**config.mk**
```make
export PLATFORM = ihp-sg13g2
export DESIGN_NAME = knob_quadrature_decoder
export DESIGN_NICKNAME = d
export VERILOG_FILES = /design/src/rtl/knob_quadrature_decoder.sv
export SDC_FILE = /design/constraint.sdc
export NUM_CORES = 1
export LEC_CHECK = 0
export ABC_AREA = 1
export ABC_CLOCK_PERIOD_IN_PS = 850
export BUFFER_PORTS_ARGS = -buffer_cell sg13g2_buf_4
export CORE_UTILIZATION = 52
export CTS_CLUSTER_SIZE = 5
export DETAILED_ROUTE_END_ITERATION = 12
export PLACE_DENSITY = 0.75
export SLEW_MARGIN = 30
export SYNTH_ARGS = -nofsm -noshare
export SYNTH_HDL_FRONTEND = slang
export SYNTH_SLANG_ARGS = --single-unit
```
**constraint.sdc**
```tcl
create_clock -name clock -period 0.85 [get_ports clock]
set_input_delay 0.17 -clock clock [delete_from_list [all_inputs] [get_ports clock]]
set_output_delay 0.17 -clock clock [all_outputs]
set_load 0.05 [all_outputs]
```
**src/rtl/knob_quadrature_decoder.sv**
```systemverilog
// Turns the raw two-phase quadrature signals into one-cycle up/down notch pulses.
// Path: two-flop synchroniser, per-phase debounce filter, Gray-code step
// decode, and a signed sub-step accumulator.
// Illegal transitions (both phases changing together) raise a one-cycle err.
// For the first three cycles after reset the filtered phases load the
// synchronised inputs directly. The input position present at reset therefore
// never produces a step.
module knob_quadrature_decoder #(
    parameter int DEBOUNCE        = 4,
    parameter int STEPS_PER_NOTCH = 4
) (
    input  logic clock,
    input  logic reset_n,
    input  logic quad_a,
    input  logic quad_b,
    output logic up,
    output logic down,
    output logic err
);

    localparam logic [3:0]        CNT_LAST = 4'(DEBOUNCE - 1);
    localparam logic signed [3:0] ACC_MAX  = 4'(STEPS_PER_NOTCH - 1);
    localparam logic signed [3:0] ACC_MIN  = -ACC_MAX;

    typedef enum logic {
        ST_INIT = 1'b0,
        ST_RUN  = 1'b1
    } state_t;

    state_t            r_state;
    state_t            w_state_nxt;
    logic [1:0]        r_init_cnt;

    logic              r_a_meta;
    logic              r_a_sync;
    logic              r_b_meta;
    logic              r_b_sync;

    logic              r_fa;
    logic              r_fb;
    logic [3:0]        r_cnt_a;
    logic [3:0]        r_cnt_b;
    logic [1:0]        r_f_prev;
    logic signed [3:0] r_acc;

    logic              r_up;
    logic              r_down;
    logic              r_err;

    logic [4:0]        w_deb_a;
    logic [4:0]        w_deb_b;
    logic [1:0]        w_step;
    logic              w_inc;
    logic              w_dec;
    logic              w_ill;

    // Gray position index along the clockwise sequence 00,01,11,10.
    function automatic logic [1:0] gray_idx(input logic [1:0] g);
        return {g[1], g[1] ^ g[0]};
    endfunction

    // One debounce update, packed as {filtered, counter}.
    function automatic logic [4:0] debounce(input logic s, input logic f,
                                            input logic [3:0] cnt);
        logic [4:0] res;
        if (s == f) begin
            res = {f, 4'd0};
        end else if (cnt == CNT_LAST) begin
            res = {s, 4'd0};
        end else begin
            res = {f, cnt + 4'd1};
        end
        return res;
    endfunction

    // Two-flop synchroniser for each raw phase.
    always_ff @(posedge clock or negedge reset_n) begin
        if (!reset_n) begin
            r_a_meta <= 1'b0;
            r_a_sync <= 1'b0;
            r_b_meta <= 1'b0;
            r_b_sync <= 1'b0;
        end else begin
            r_a_meta <= quad_a;
            r_a_sync <= r_a_meta;
            r_b_meta <= quad_b;
            r_b_sync <= r_b_meta;
        end
    end

    // FSM state register and INIT cycle counter.
    always_ff @(posedge clock or negedge reset_n) begin
        if (!reset_n) begin
            r_state    <= ST_INIT;
            r_init_cnt <= 2'd0;
        end else begin
            r_state <= w_state_nxt;
            if (r_state == ST_INIT) begin
                r_init_cnt <= r_init_cnt + 2'd1;
            end
        end
    end

    // Next state: leave INIT after its third cycle; RUN is terminal.
    always_comb begin
        w_state_nxt = r_state;
        if (r_state == ST_INIT && r_init_cnt == 2'd2) begin
            w_state_nxt = ST_RUN;
        end
    end

    // Debounce candidates and step decode of the filtered phase pair.
    always_comb begin
        w_deb_a = debounce(r_a_sync, r_fa, r_cnt_a);
        w_deb_b = debounce(r_b_sync, r_fb, r_cnt_b);
        w_step  = gray_idx({r_fa, r_fb}) - gray_idx(r_f_prev);
        w_inc   = 1'b0;
        w_dec   = 1'b0;
        w_ill   = 1'b0;
        if (r_state == ST_RUN) begin
            w_inc = (w_step == 2'd1);
            w_dec = (w_step == 2'd3);
            w_ill = (w_step == 2'd2);
        end
    end

    // Filtered phases, debounce counters and previous-pair register.
    always_ff @(posedge clock or negedge reset_n) begin
        if (!reset_n) begin
            r_fa     <= 1'b0;
            r_fb     <= 1'b0;
            r_cnt_a  <= 4'd0;
            r_cnt_b  <= 4'd0;
            r_f_prev <= 2'b00;
        end else if (r_state == ST_INIT) begin
            r_fa     <= r_a_sync;
            r_fb     <= r_b_sync;
            r_cnt_a  <= 4'd0;
            r_cnt_b  <= 4'd0;
            r_f_prev <= {r_a_sync, r_b_sync};
        end else begin
            r_fa     <= w_deb_a[4];
            r_cnt_a  <= w_deb_a[3:0];
            r_fb     <= w_deb_b[4];
            r_cnt_b  <= w_deb_b[3:0];
            r_f_prev <= {r_fa, r_fb};
        end
    end

    // Sub-step accumulator and the registered single-cycle event pulses.
    always_ff @(posedge clock or negedge reset_n) begin
        if (!reset_n) begin
            r_acc  <= 4'sd0;
            r_up   <= 1'b0;
            r_down <= 1'b0;
            r_err  <= 1'b0;
        end else begin
            r_up   <= 1'b0;
            r_down <= 1'b0;
            r_err  <= 1'b0;
            if (r_state == ST_INIT) begin
                r_acc <= 4'sd0;
            end else if (w_ill) begin
                r_err <= 1'b1;
                r_acc <= 4'sd0;
            end else if (w_inc) begin
                if (r_acc == ACC_MAX) begin
                    r_up  <= 1'b1;
                    r_acc <= 4'sd0;
                end else begin
                    r_acc <= r_acc + 4'sd1;
                end
            end else if (w_dec) begin
                if (r_acc == ACC_MIN) begin
                    r_down <= 1'b1;
                    r_acc  <= 4'sd0;
                end else begin
                    r_acc <= r_acc - 4'sd1;
                end
            end
        end
    end

    assign up   = r_up;
    assign down = r_down;
    assign err  = r_err;

endmodule

```
==> results of run 1 <==
==> layout make-up <==
| cell class | count | area (sq um) | area share |
|---|---|---|---|
| Clock buffer | 6 | 52.6 | 0.0212 |
| Clock inverter | 2 | 10.9 | 0.00439 |
| Inverter | 12 | 67.1 | 0.0271 |
| Multi-Input combinational cell | 88 | 847 | 0.342 |
| Sequential cell | 26 | 1280 | 0.515 |
| Timing Repair Buffer | 24 | 225 | 0.0907 |
==> layer usage <==
metal	global-route usage	vias up	wire length, um
Metal5	0	-	1
Metal4	0	2	158
Metal3	0.0693	25	1210
Metal2	0.137	396	1720
Metal1	-	495	-
==> sequential cells by signal (all words and copies together), names as in the netlist <==
signal / count
r_acc: 4
r_state: 1
r_a_meta: 1
r_cnt_b: 4
r_fb: 1
err: 1
r_cnt_a: 4
r_f_prev: 2
r_b_sync: 1
r_a_sync: 1
up: 1
r_fa: 1
r_init_cnt: 2
down: 1
r_b_meta: 1
==> placed cells by master, fill, tap and decap left out <==
cell,Yosys,routed
a21o_1,1,1
a21oi_1,9,9
and2_1,1,1
buf_1,0,15
buf_2,1,9
buf_4,0,6
dfrbpq_1,26,24
dfrbpq_2,0,2
inv_1,11,13
inv_2,1,1
mux2_2,2,2
nand2_1,19,17
nand2_2,2,4
nand2b_1,2,2
nand3_1,8,8
nand3b_1,1,1
nand4_1,1,1
nor2_1,17,16
nor2_2,2,3
nor3_1,5,4
nor3_2,0,1
nor4_1,1,1
nor4_2,1,1
o21ai_1,8,8
xnor2_1,7,7
xor2_1,1,1
==> worst max-delay path by stage <==
| stage | cells past startpoint | startpoint | end | slack [ns] |
|---|---|---|---|---|
| after global placement | 6 | r_f_prev[1]$_DFF_PN0_ | r_acc[1]$_DFFE_PN0P_ | -0.05 |
| final | 5 | r_f_prev[0]$_DFF_PN0_ | down$_DFF_PN0_ | -0.13 |
| after floorplan | 6 | r_fb$_DFFE_PN0P_ | r_acc[0]$_DFFE_PN0P_ | -0.005 |
| after global routing | 6 | r_fa$_DFFE_PN0P_ | r_acc[1]$_DFFE_PN0P_ | -0.23 |
| after CTS | 5 | r_fa$_DFFE_PN0P_ | down$_DFF_PN0_ | -0.12 |
| after detailed placement | 5 | r_f_prev[1]$_DFF_PN0_ | r_acc[1]$_DFFE_PN0P_ | -0.12 |
==> worst max-delay path, stage by stage (launching register included) <==
cell and delay (ns):
dfrbpq_1 0.22, xor2_1 0.16, nand2_2 0.09, xnor2_1 0.15, buf_1 0.11, nor4_2 0.11
==> through the flow <==
stage | util | TNS (ns) | hold slack [ns]
after global placement | 0.608 | -0.150 | 0.185
after global routing | 0.638 | -1.37 | 0.00982
final | 0.638 | -0.755 | 0.0406
after CTS | 0.634 | -0.697 | 0.0310
after detailed placement | 0.608 | -0.444 | 0.184
after floorplan | - | -0.00542 | 0.184
==> logic make-up (layout without fill, tap and decap cells) <==
kind of cell / Yosys count / count (layout) / share of synthesized area
AOI/OAI and AO/OA: 18 / 18 / 0.0766
xor gates and xnor gates: 8 / 8 / 0.0533
buffers and inverters: 13 / 44 / 0.0350
DFF: 26 / 26 / 0.585
muxes: 2 / 2 / 0.0183
and+or+nand+nor: 60 / 60 / 0.232
==> power by group through the flow <==
stage | logic, mW | clock network (mW) | registers, mW
CTS | 1.83 | 0.400 | 2.29
finish | 1.91 | 0.386 | 2.28
global placement | 1.64 | 0 | 2.31
global route | 2.13 | 0.437 | 2.31
detailed placement | 1.71 | 0 | 2.32
floorplan | 1.18 | 0 | 2.34
==> repair_timing <==
item	CTS	global route
endpoints found under the setup margin	7	8
pin swaps	9	7
hold endpoints to repair	0	0
gates resized for setup	3	2
setup buffers	3	2
==> impl_metrics.py, run 1 <==
metrics = {
    "synthesis": {
        "netlist_top_cells_count": "dfrbpq_1, nand2_1, nor2_1",
        "syn_area_per_cell_sq_um": 17.2,
        "syn_nets": 131,
        "ys_seq_area_frac": 0.585,
        "syn_area_sq_um": 2180,
        "synth_top_cells_by_area": "dfrbpq_1, nand2_1, nor2_1, xnor2_1, a21oi_1",
        "synthCells": 127,
        "ys_types": 22,
        "ys_warn_count": 1,
        "synth_area_leader_cell": "dfrbpq_1",
        "yosysMostFrequentCell": "dfrbpq_1",
        "synthFlopType": "dfrbpq_1",
        "ys_seq_elements": 26,
        "synth_top_cell_area_share": 0.585,
    },
    "clock_network": {
        "cts_sinks": 26,
        "htree_levels": 2,
        "path_clk_slew_ns": 0.08,
        "cts-root-buf": "buf_2",
        "clockBufferDepth": 2,
        "cts_buffers": 5,
        "hold_buffers": 0,
        "cts_tree": "built",
        "clk_latency_ns": 0.21,
    },
    "layout": {
        "fill_cells": 197,
        "final_nets": 161,
        "finalInstanceArea_sq_um": 2480,
        "syn_to_final_growth_pct": 13.8,
        "drive_gt1_frac": 0.184,
        "final_cell_count_no_fill": 158,
        "diodes": 0,
    },
    "run": {
        "cap_violations": 0,
    },
    "grt": {
        "grt_use_total": 0.0493,
        "grt_overflow": 0,
        "grt_max_degree": 9,
        "antenna_found_initial": 0,
        "grt_pass1_wl_mm": 5.18,
        "grt_pass1_vias": 895,
    },
    "timing": {
        "period_share": 1.15,
        "setup_slack_ns": -0.127,
        "drv_fanout": 0,
        "hold_viol": 0,
        "rsz0062_at_grt": "yes",
        "slew_violations": 0,
        "setup_viol": 7,
        "fin_skew_ns": 0.00917,
        "fin_crit_ns": 0.977,
        "fmax_mhz": 1020,
        "relSlewSlack": 0.908,
        "worst_pin_slew_ns": 0.230,
    },
    "critical_path": {
        "crit_required_ns": 0.92,
        "rrSetupSlack_ns": -0.13,
        "rr_endpoint": "down$_DFF_PN0_",
        "critPathCaptureType": "flop",
        "rr_worst_depth": 5,
        "cp_data_arrival_time_ns": 1.05,
        "crit_type": "flop to flop",
        "worstReg2RegStart": "r_f_prev[0]$_DFF_PN0_",
        "critical_path.max_fanout": 3,
        "start_kind": "flop",
    },
    "die": {
        "fp.dieH_um": 99.7,
        "core_area_sq_um": 3890,
        "die_area_sq_um": 9950,
        "fp.dieW_um": 99.7,
        "io_pins": 7,
        "initial_core_util": 0.560,
        "well_tap_count": 0,
        "num_rows": 16,
    },
    "min_path": {
        "hold_end": "r_b_meta$_DFF_PN0_",
        "worstHoldPathType": "primary input to flop",
        "whs_path_depth": 1,
        "hp-start": "quad_b",
    },
    "place": {
        "routabilityCongestion": 0.453,
        "place_inst": 146,
        "placed_cell_area_sq_um": 2370,
        "preCtsSetupSlack_ns": -0.122,
        "dp_hpwl_mm": 2.30,
        "port_buffers": 6,
    },
    "detailed_routing": {
        "wl_per_cell_um": 19.6,
        "routed_via_density": 5.81,
        "drc": 0,
        "drtPass1Iterations": 4,
        "drt-initial-drc-count": 70,
        "vias": 918,
        "antenna_left": 0,
        "routed_wl_mm": 3.10,
    },
    "power_and_ir_drop": {
        "intPower_mw": 3.08,
        "ir_drop_uv": 16800,
        "power_density_nw_per_um2": 1840,
        "swShare": 0.328,
        "power.switching_mw": 1.50,
        "total_power_mw": 4.58,
        "comb_power_share": 0.416,
        "seq_power_share": 0.499,
        "pwr-share-clk": 0.084,
        "power.leakage_nw": 100,
    },
    "outcome": {
        "failed_checks": "setup timing",
        "outcome": "finished with violations",
    },
}
No activity file was read; power rests on OpenSTA's default activity.
==> run 2: changes to the inputs <==
Settings changed: ABC_CLOCK_PERIOD_IN_PS 850 to 1100, CORE_AREA set to 18 18 81 84, CORE_UTILIZATION 52 to not set, DIE_AREA set to 0 0 99 102, PLACE_DENSITY 0.75 to 0.77.
Clock period 0.85 ns to 1.1 ns, I/O delays scaled along.
==> run 2 against run 1 <==
The run now ends clean. Clock power decreased by 26%. Final area decreased by 3.9%. Via count shrank 2.2%. Die area grew 1.5%. Total power shrank 27%.
==> impl_metrics.py, run 2 (synthesis gave the netlist of run 1 again) <==
metrics = {
    "clock_network": {
        "cts_buffers": 5,
        "htree_levels": 2,
        "cts_sinks": 26,
        "hold_buffers": 0,
        "cts_tree": "built",
        "clockBufferDepth": 2,
        "clk_latency_ns": 0.20,
        "cts-root-buf": "buf_2",
        "path_clk_slew_ns": 0.08,
    },
    "min_path": {
        "worstHoldPathType": "primary input to flop",
        "hp-start": "quad_a",
    },
    "timing": {
        "hold_viol": 0,
        "worst_pin_slew_ns": 0.228,
        "fin_crit_ns": 1.00,
        "slew_violations": 0,
        "fmax_mhz": 996,
        "setup_viol": 0,
        "rsz0062_at_grt": "no",
        "drv_fanout": 0,
        "period_share": 0.912,
        "relSlewSlack": 0.909,
        "setup_slack_ns": 0.0964,
        "fin_skew_ns": 0.0100,
        "tns_ns": 0,
    },
    "grt": {
        "antenna_found_initial": 0,
        "grt_max_degree": 9,
        "grt_use_total": 0.0457,
        "grt_pass1_vias": 884,
        "grt_overflow": 0,
        "grt_pass1_wl_mm": 5.00,
    },
    "detailed_routing": {
        "metal2Wirelength_mm": 1.67,
        "drc": 0,
        "wl_metal4_um": 87,
        "antenna_left": 0,
        "routed_via_density": 6.07,
        "route.metal3.wl_mm": 1.21,
        "drt-initial-drc-count": 54,
        "wl_per_cell_um": 20.1,
        "vias": 898,
        "routed_wl_mm": 2.97,
        "drtPass1Iterations": 5,
    },
    "die": {
        "num_rows": 17,
        "fp.dieH_um": 102,
        "io_pins": 7,
        "initial_core_util": 0.543,
        "core_area_sq_um": 4010,
        "fp.dieW_um": 99,
        "die_area_sq_um": 10100,
        "well_tap_count": 0,
    },
    "layout": {
        "final_cell_mix": "dfrbpq_1, nand2_1, nor2_1",
        "syn_to_final_growth_pct": 9.33,
        "layout_commonest_cell": "dfrbpq_1",
        "final_nets": 152,
        "finalInstanceArea_sq_um": 2380,
        "drive_gt1_frac": 0.142,
        "multi_input_area_sq_um": 829,
        "seqCellArea_sq_um": 1280,
        "fill_cells": 226,
        "top_regs": "r_acc: 4 flops, r_cnt_a: 4 flops, r_cnt_b: 4 flops",
        "diodes": 0,
    },
    "place": {
        "dp_hpwl_mm": 2.24,
        "port_buffers": 6,
        "preCtsSetupSlack_ns": 0.0938,
        "placed_cell_area_sq_um": 2290,
        "routabilityCongestion": 0.456,
    },
    "outcome": {
        "outcome": "completed",
    },
    "critical_path": {
        "critical_path.max_fanout": 3,
        "worstReg2RegStart": "r_f_prev[1]$_DFF_PN0_",
        "cp_top_family": "XOR/XNOR gates",
        "worst-path-buf-inv": 0,
        "startpoint": "r_f_prev[1]$_DFF_PN0_",
        "crit_type": "flop to flop",
        "cp_data_arrival_time_ns": 1.09,
        "path_cells": "xor2_1 > nand2_1 > xnor2_1 > nand2b_1 > nand3_1 > nand2_1",
        "cpMostUsedCell": "nand2_1",
        "critical-path-max-stage-delay_ns": 0.24,
        "critPathCaptureType": "flop",
        "critical_path.slowest_cell": "dfrbpq_1",
        "crit_required_ns": 1.19,
        "start_kind": "flop",
    },
    "power_and_ir_drop": {
        "ir_drop_uv": 10500,
        "power.leakage_nw": 111,
        "power_density_nw_per_um2": 1400,
        "total_power_mw": 3.34,
    },
    "run": {
        "cap_violations": 0,
    },
}
run 2: cell count changes in the layout (fill, tap and decap cells not counted), moves of 2 or more:
cell,change
nand2_1,+2
nand2_2,-2
buf_1,-6
buf_2,-4
run 2: worst reg2reg max path, delay by kind of cell, from the launching register on:
kind,cells,stage delay (ns)
simple gates,4,0.29
xor+xnor,2,0.35
flops,1,0.24
run 2: path summary, 6_finish.rpt:
| kind | endpoint | slack, ns | cells past startpoint |
|---|---|---|---|
| worst min-delay path | r_a_meta$_DFF_PN0_ | 0.09 | 1 |
| worst min register to register | r_b_sync$_DFF_PN0_ | 0.21 | 0 |
| worst max register to register | r_acc[1]$_DFFE_PN0P_ | 0.1 | 6 |
| min in group asynchronous | r_acc[3]$_DFFE_PN0P_ | 0.20 | 1 |
| worst max-delay path | r_acc[1]$_DFFE_PN0P_ | 0.1 | 6 |
| max in group asynchronous | r_acc[1]$_DFFE_PN0P_ | 0.60 | 2 |
run 2: what timing repair did:
action                                  in CTS  in global routing
setup buffers                                0                  5
endpoints found under the setup margin       0                  6
resized for setup                            0                  2
run 2: metal layers:
| layer | GRT usage | part of all wire | vias up |
|---|---|---|---|
| Metal2 | 0.119 | 0.56 | 401 |
| Metal3 | 0.0684 | 0.41 | 20 |
| Metal5 | 0 | 0 | - |
| Metal4 | 0 | 0.029 | 0 |
| Metal1 | - | - | 477 |
run 2: where the power goes:
group	switching, mW	internal, mW
registers	0.138	1.64
logic	0.776	0.497
clock network	0.187	0.0970
run 2: final cells by class:
class | count | area share
repair buffers | 15 | 0.0640
flip-flops and latches | 26 | 0.536
clock inverters | 2 | 0.00457
multi-input cells | 88 | 0.348
clock buffers | 5 | 0.0190
inverters | 12 | 0.0282
run 2: through the flow:
stage	std cells	hold slack (ns)	util
2_1_floorplan	127	0.184	-
3_3_place_gp	136	0.186	0.570
3_5_place_dp	136	0.186	0.570
4_1_cts	143	0.0809	0.584
5_1_grt	148	0.0568	0.594
6_report	148	0.0913	0.594
==> run 3: changes to the inputs <==
Settings changed: ABC_AREA 1 to 0, CORE_AREA 18 18 81 84 to not set, CORE_UTILIZATION set to 60, DIE_AREA 0 0 99 102 to not set, PLACE_DENSITY 0.77 to 0.81.
==> run 3 against run 2 <==
Sequential power hardly changed. Clock skew is 0.0055 ns lower. Final cell count is 11% higher. Combinational power is 19% higher. Clock power hardly changed. Final area is 12% higher. Critical endpoint is now r_acc[2]$_DFFE_PN0P_. Maximum frequency is 2.4% lower.
==> impl_metrics.py, run 3 <==
metrics = {
    "outcome": {
        "outcome": "completed",
    },
    "clock_network": {
        "cts_tree": "built",
        "clockBufferDepth": 2,
        "htree_levels": 2,
        "clk_latency_ns": 0.21,
        "cts-root-buf": "buf_2",
        "path_clk_slew_ns": 0.07,
        "cts_sinks": 26,
        "cts_buffers": 5,
        "hold_buffers": 0,
    },
    "run": {
        "cap_violations": 0,
    },
    "detailed_routing": {
        "routed_via_density": 6.34,
        "drtPass1Iterations": 4,
        "metal2Wirelength_mm": 1.93,
        "vias": 1046,
        "drt-initial-drc-count": 125,
        "routed_wl_mm": 3.44,
        "wl_metal4_um": 226,
        "wl_per_cell_um": 20.9,
        "drc": 0,
        "antenna_left": 0,
        "route.metal3.wl_mm": 1.29,
    },
    "synthesis": {
        "muxShareOfSynthArea": 0.0435,
        "synth_comb_area_leader": "simple AND/OR/NAND/NOR gates",
        "syn_area_sq_um": 2630,
        "syn_nets": 148,
        "netlist_top_cells_count": "dfrbpq_1, nand2_1, o21ai_1",
        "ys_warn_count": 1,
        "synth-simple-area-share": 0.204,
        "ys_types": 28,
        "synthFlopType": "dfrbpq_1",
        "synth_top_cells_by_area": "dfrbpq_1, buf_16, o21ai_1, buf_8, xnor2_1",
        "synth_area_leader_cell": "dfrbpq_1",
        "synthCells": 144,
        "synth_compound_area_frac": 0.0863,
        "ys_seq_elements": 26,
        "ys_seq_area_frac": 0.485,
        "synth_top_cell_area_share": 0.485,
        "yosysMostFrequentCell": "dfrbpq_1",
        "yosys.area_share.xor_xnor": 0.0718,
        "syn_area_per_cell_sq_um": 18.2,
    },
    "critical_path": {
        "critical-path-max-stage-delay_ns": 0.27,
        "cp_top_family": "simple AND/OR/NAND/NOR gates",
        "crit_required_ns": 1.20,
        "critical_path.max_fanout": 7,
        "worst-path-buf-inv": 0,
        "critical_path.slowest_cell": "dfrbpq_1",
        "cpMostUsedCell": "o21ai_1",
        "critPathCaptureType": "flop",
        "cp_data_arrival_time_ns": 1.13,
        "start_kind": "flop",
        "path_cells": "nand2_1 > o21ai_1 > nand2b_1 > a22oi_1 > and4_1 > o21ai_1",
        "crit_type": "flop to flop",
    },
    "layout": {
        "syn_to_final_growth_pct": 1.10,
        "layout_commonest_cell": "dfrbpq_1",
        "final_cell_mix": "dfrbpq_1, nand2_1, o21ai_1",
        "final_cell_count_no_fill": 165,
        "final_nets": 169,
        "diodes": 0,
        "drive_gt1_frac": 0.139,
        "top_regs": "r_acc: 4 flops, r_cnt_a: 4 flops, r_cnt_b: 4 flops",
    },
    "place": {
        "port_buffers": 6,
        "preCtsSetupSlack_ns": 0.0300,
        "dp_hpwl_mm": 2.58,
        "routabilityCongestion": 0.454,
        "place_inst": 156,
    },
    "grt": {
        "grt_max_degree": 9,
        "grt_pass1_wl_mm": 5.73,
        "grt_pass1_vias": 1012,
        "grt_overflow": 0,
        "antenna_found_initial": 0,
        "grt_use_total": 0.0484,
    },
    "power_and_ir_drop": {
        "pwr-share-clk": 0.080,
        "comb_power_share": 0.426,
        "power.switching_mw": 1.15,
        "power.leakage_nw": 113,
        "intPower_mw": 2.39,
        "seq_power_share": 0.493,
        "ir_drop_uv": 17800,
        "swShare": 0.325,
        "power_density_nw_per_um2": 1340,
        "total_power_mw": 3.55,
    },
    "die": {
        "well_tap_count": 0,
        "initial_core_util": 0.622,
        "die_area_sq_um": 10200,
        "fp.dieH_um": 101,
        "io_pins": 7,
        "num_rows": 17,
        "fp.dieW_um": 101,
        "core_area_sq_um": 4230,
    },
    "timing": {
        "relSlewSlack": 0.912,
        "setup_slack_ns": 0.0715,
        "setup_viol": 0,
        "holdWs_ns": 0.0908,
        "fin_skew_ns": 0.00457,
        "fin_crit_ns": 1.03,
        "slew_violations": 0,
        "fmax_mhz": 972,
        "worst_pin_slew_ns": 0.219,
        "period_share": 0.935,
        "tns_ns": 0,
        "drv_fanout": 0,
        "hold_viol": 0,
    },
    "min_path": {
        "worstHoldPathType": "primary input to flop",
    },
}
## run 3: cell count changes in the layout (fill, tap and decap cells not counted), moves of 5 or more
cell / before / now
inv_1: 13 / 7
nand2_1: 19 / 14
nand2b_1: 2 / 7
o21ai_1: 8 / 14
## run 3: worst paths after layout
kind	start	endpoint	slack, ns	depth (start not counted)
setup reg to reg	r_acc[1]$_DFFE_PN0P_	r_acc[2]$_DFFE_PN0P_	0.07	6
setup / recovery	r_acc[1]$_DFFE_PN0P_	r_acc[2]$_DFFE_PN0P_	0.07	6
hold / removal	quad_a	r_a_meta$_DFF_PN0_	0.09	1
min in group asynchronous	reset_n	r_a_meta$_DFF_PN0_	0.21	1
max in group asynchronous	reset_n	r_cnt_a[0]$_DFF_PN0_	0.61	2
hold reg to reg	r_b_meta$_DFF_PN0_	r_b_sync$_DFF_PN0_	0.21	0
## run 3: final cells by class
| cell class | instances | area, sq um |
|---|---|---|
| Inverter | 5 | 27.2 |
| Multi-Input combinational cell | 104 | 1080 |
| Clock buffer | 5 | 45.4 |
| Sequential cell | 26 | 1280 |
| Fill cell | 207 | 1570 |
| Clock inverter | 2 | 10.9 |
| Timing Repair Buffer | 23 | 218 |
## run 3: kinds of logic after synthesis
kind of cell / Yosys count
XOR/XNOR: 13
AO/OA/AOI/OAI: 24
AND/OR/NAND/NOR: 61
buffers and inverters: 14
multiplexers: 6
flip-flops: 26
## run 3: per-layer routing
layer / global-route usage / share of wire / up-vias
Metal3: 0.0577 / 0.37 / 46
Metal5: 0 / 0 / -
Metal1: - / - / 543
Metal2: 0.144 / 0.56 / 457
Metal4: 0.00567 / 0.066 / 0
## run 3: per-stage QoR
step | util | area, sq um
floorplan | - | 2630
global placement | 0.607 | 2570
detailed placement | 0.607 | 2570
CTS | 0.620 | 2620
global route | 0.629 | 2660
finish | 0.629 | 2660
## run 3: worst reg2reg max path: stages (launching register included)
cell and delay (ns):
dfrbpq_1 0.27, nand2_1 0.17, o21ai_1 0.13, nand2b_1 0.08, a22oi_1 0.08, and4_1 0.15
o21ai_1 0.05
## run 3: timing repair
item / in CTS / in global routing
setup endpoints to repair: 0 / 4
setup buffers: 0 / 2
gates resized for setup: 0 / 6
## run 3: power by group through the flow
stage | clock (mW) | sequential, mW | combinational (mW)
after floorplan | 0 | 1.75 | 1.43
final | 0.285 | 1.75 | 1.51
after detailed placement | 0 | 1.76 | 1.41
after CTS | 0.293 | 1.74 | 1.42
after global routing | 0.327 | 1.77 | 1.65
after global placement | 0 | 1.75 | 1.34
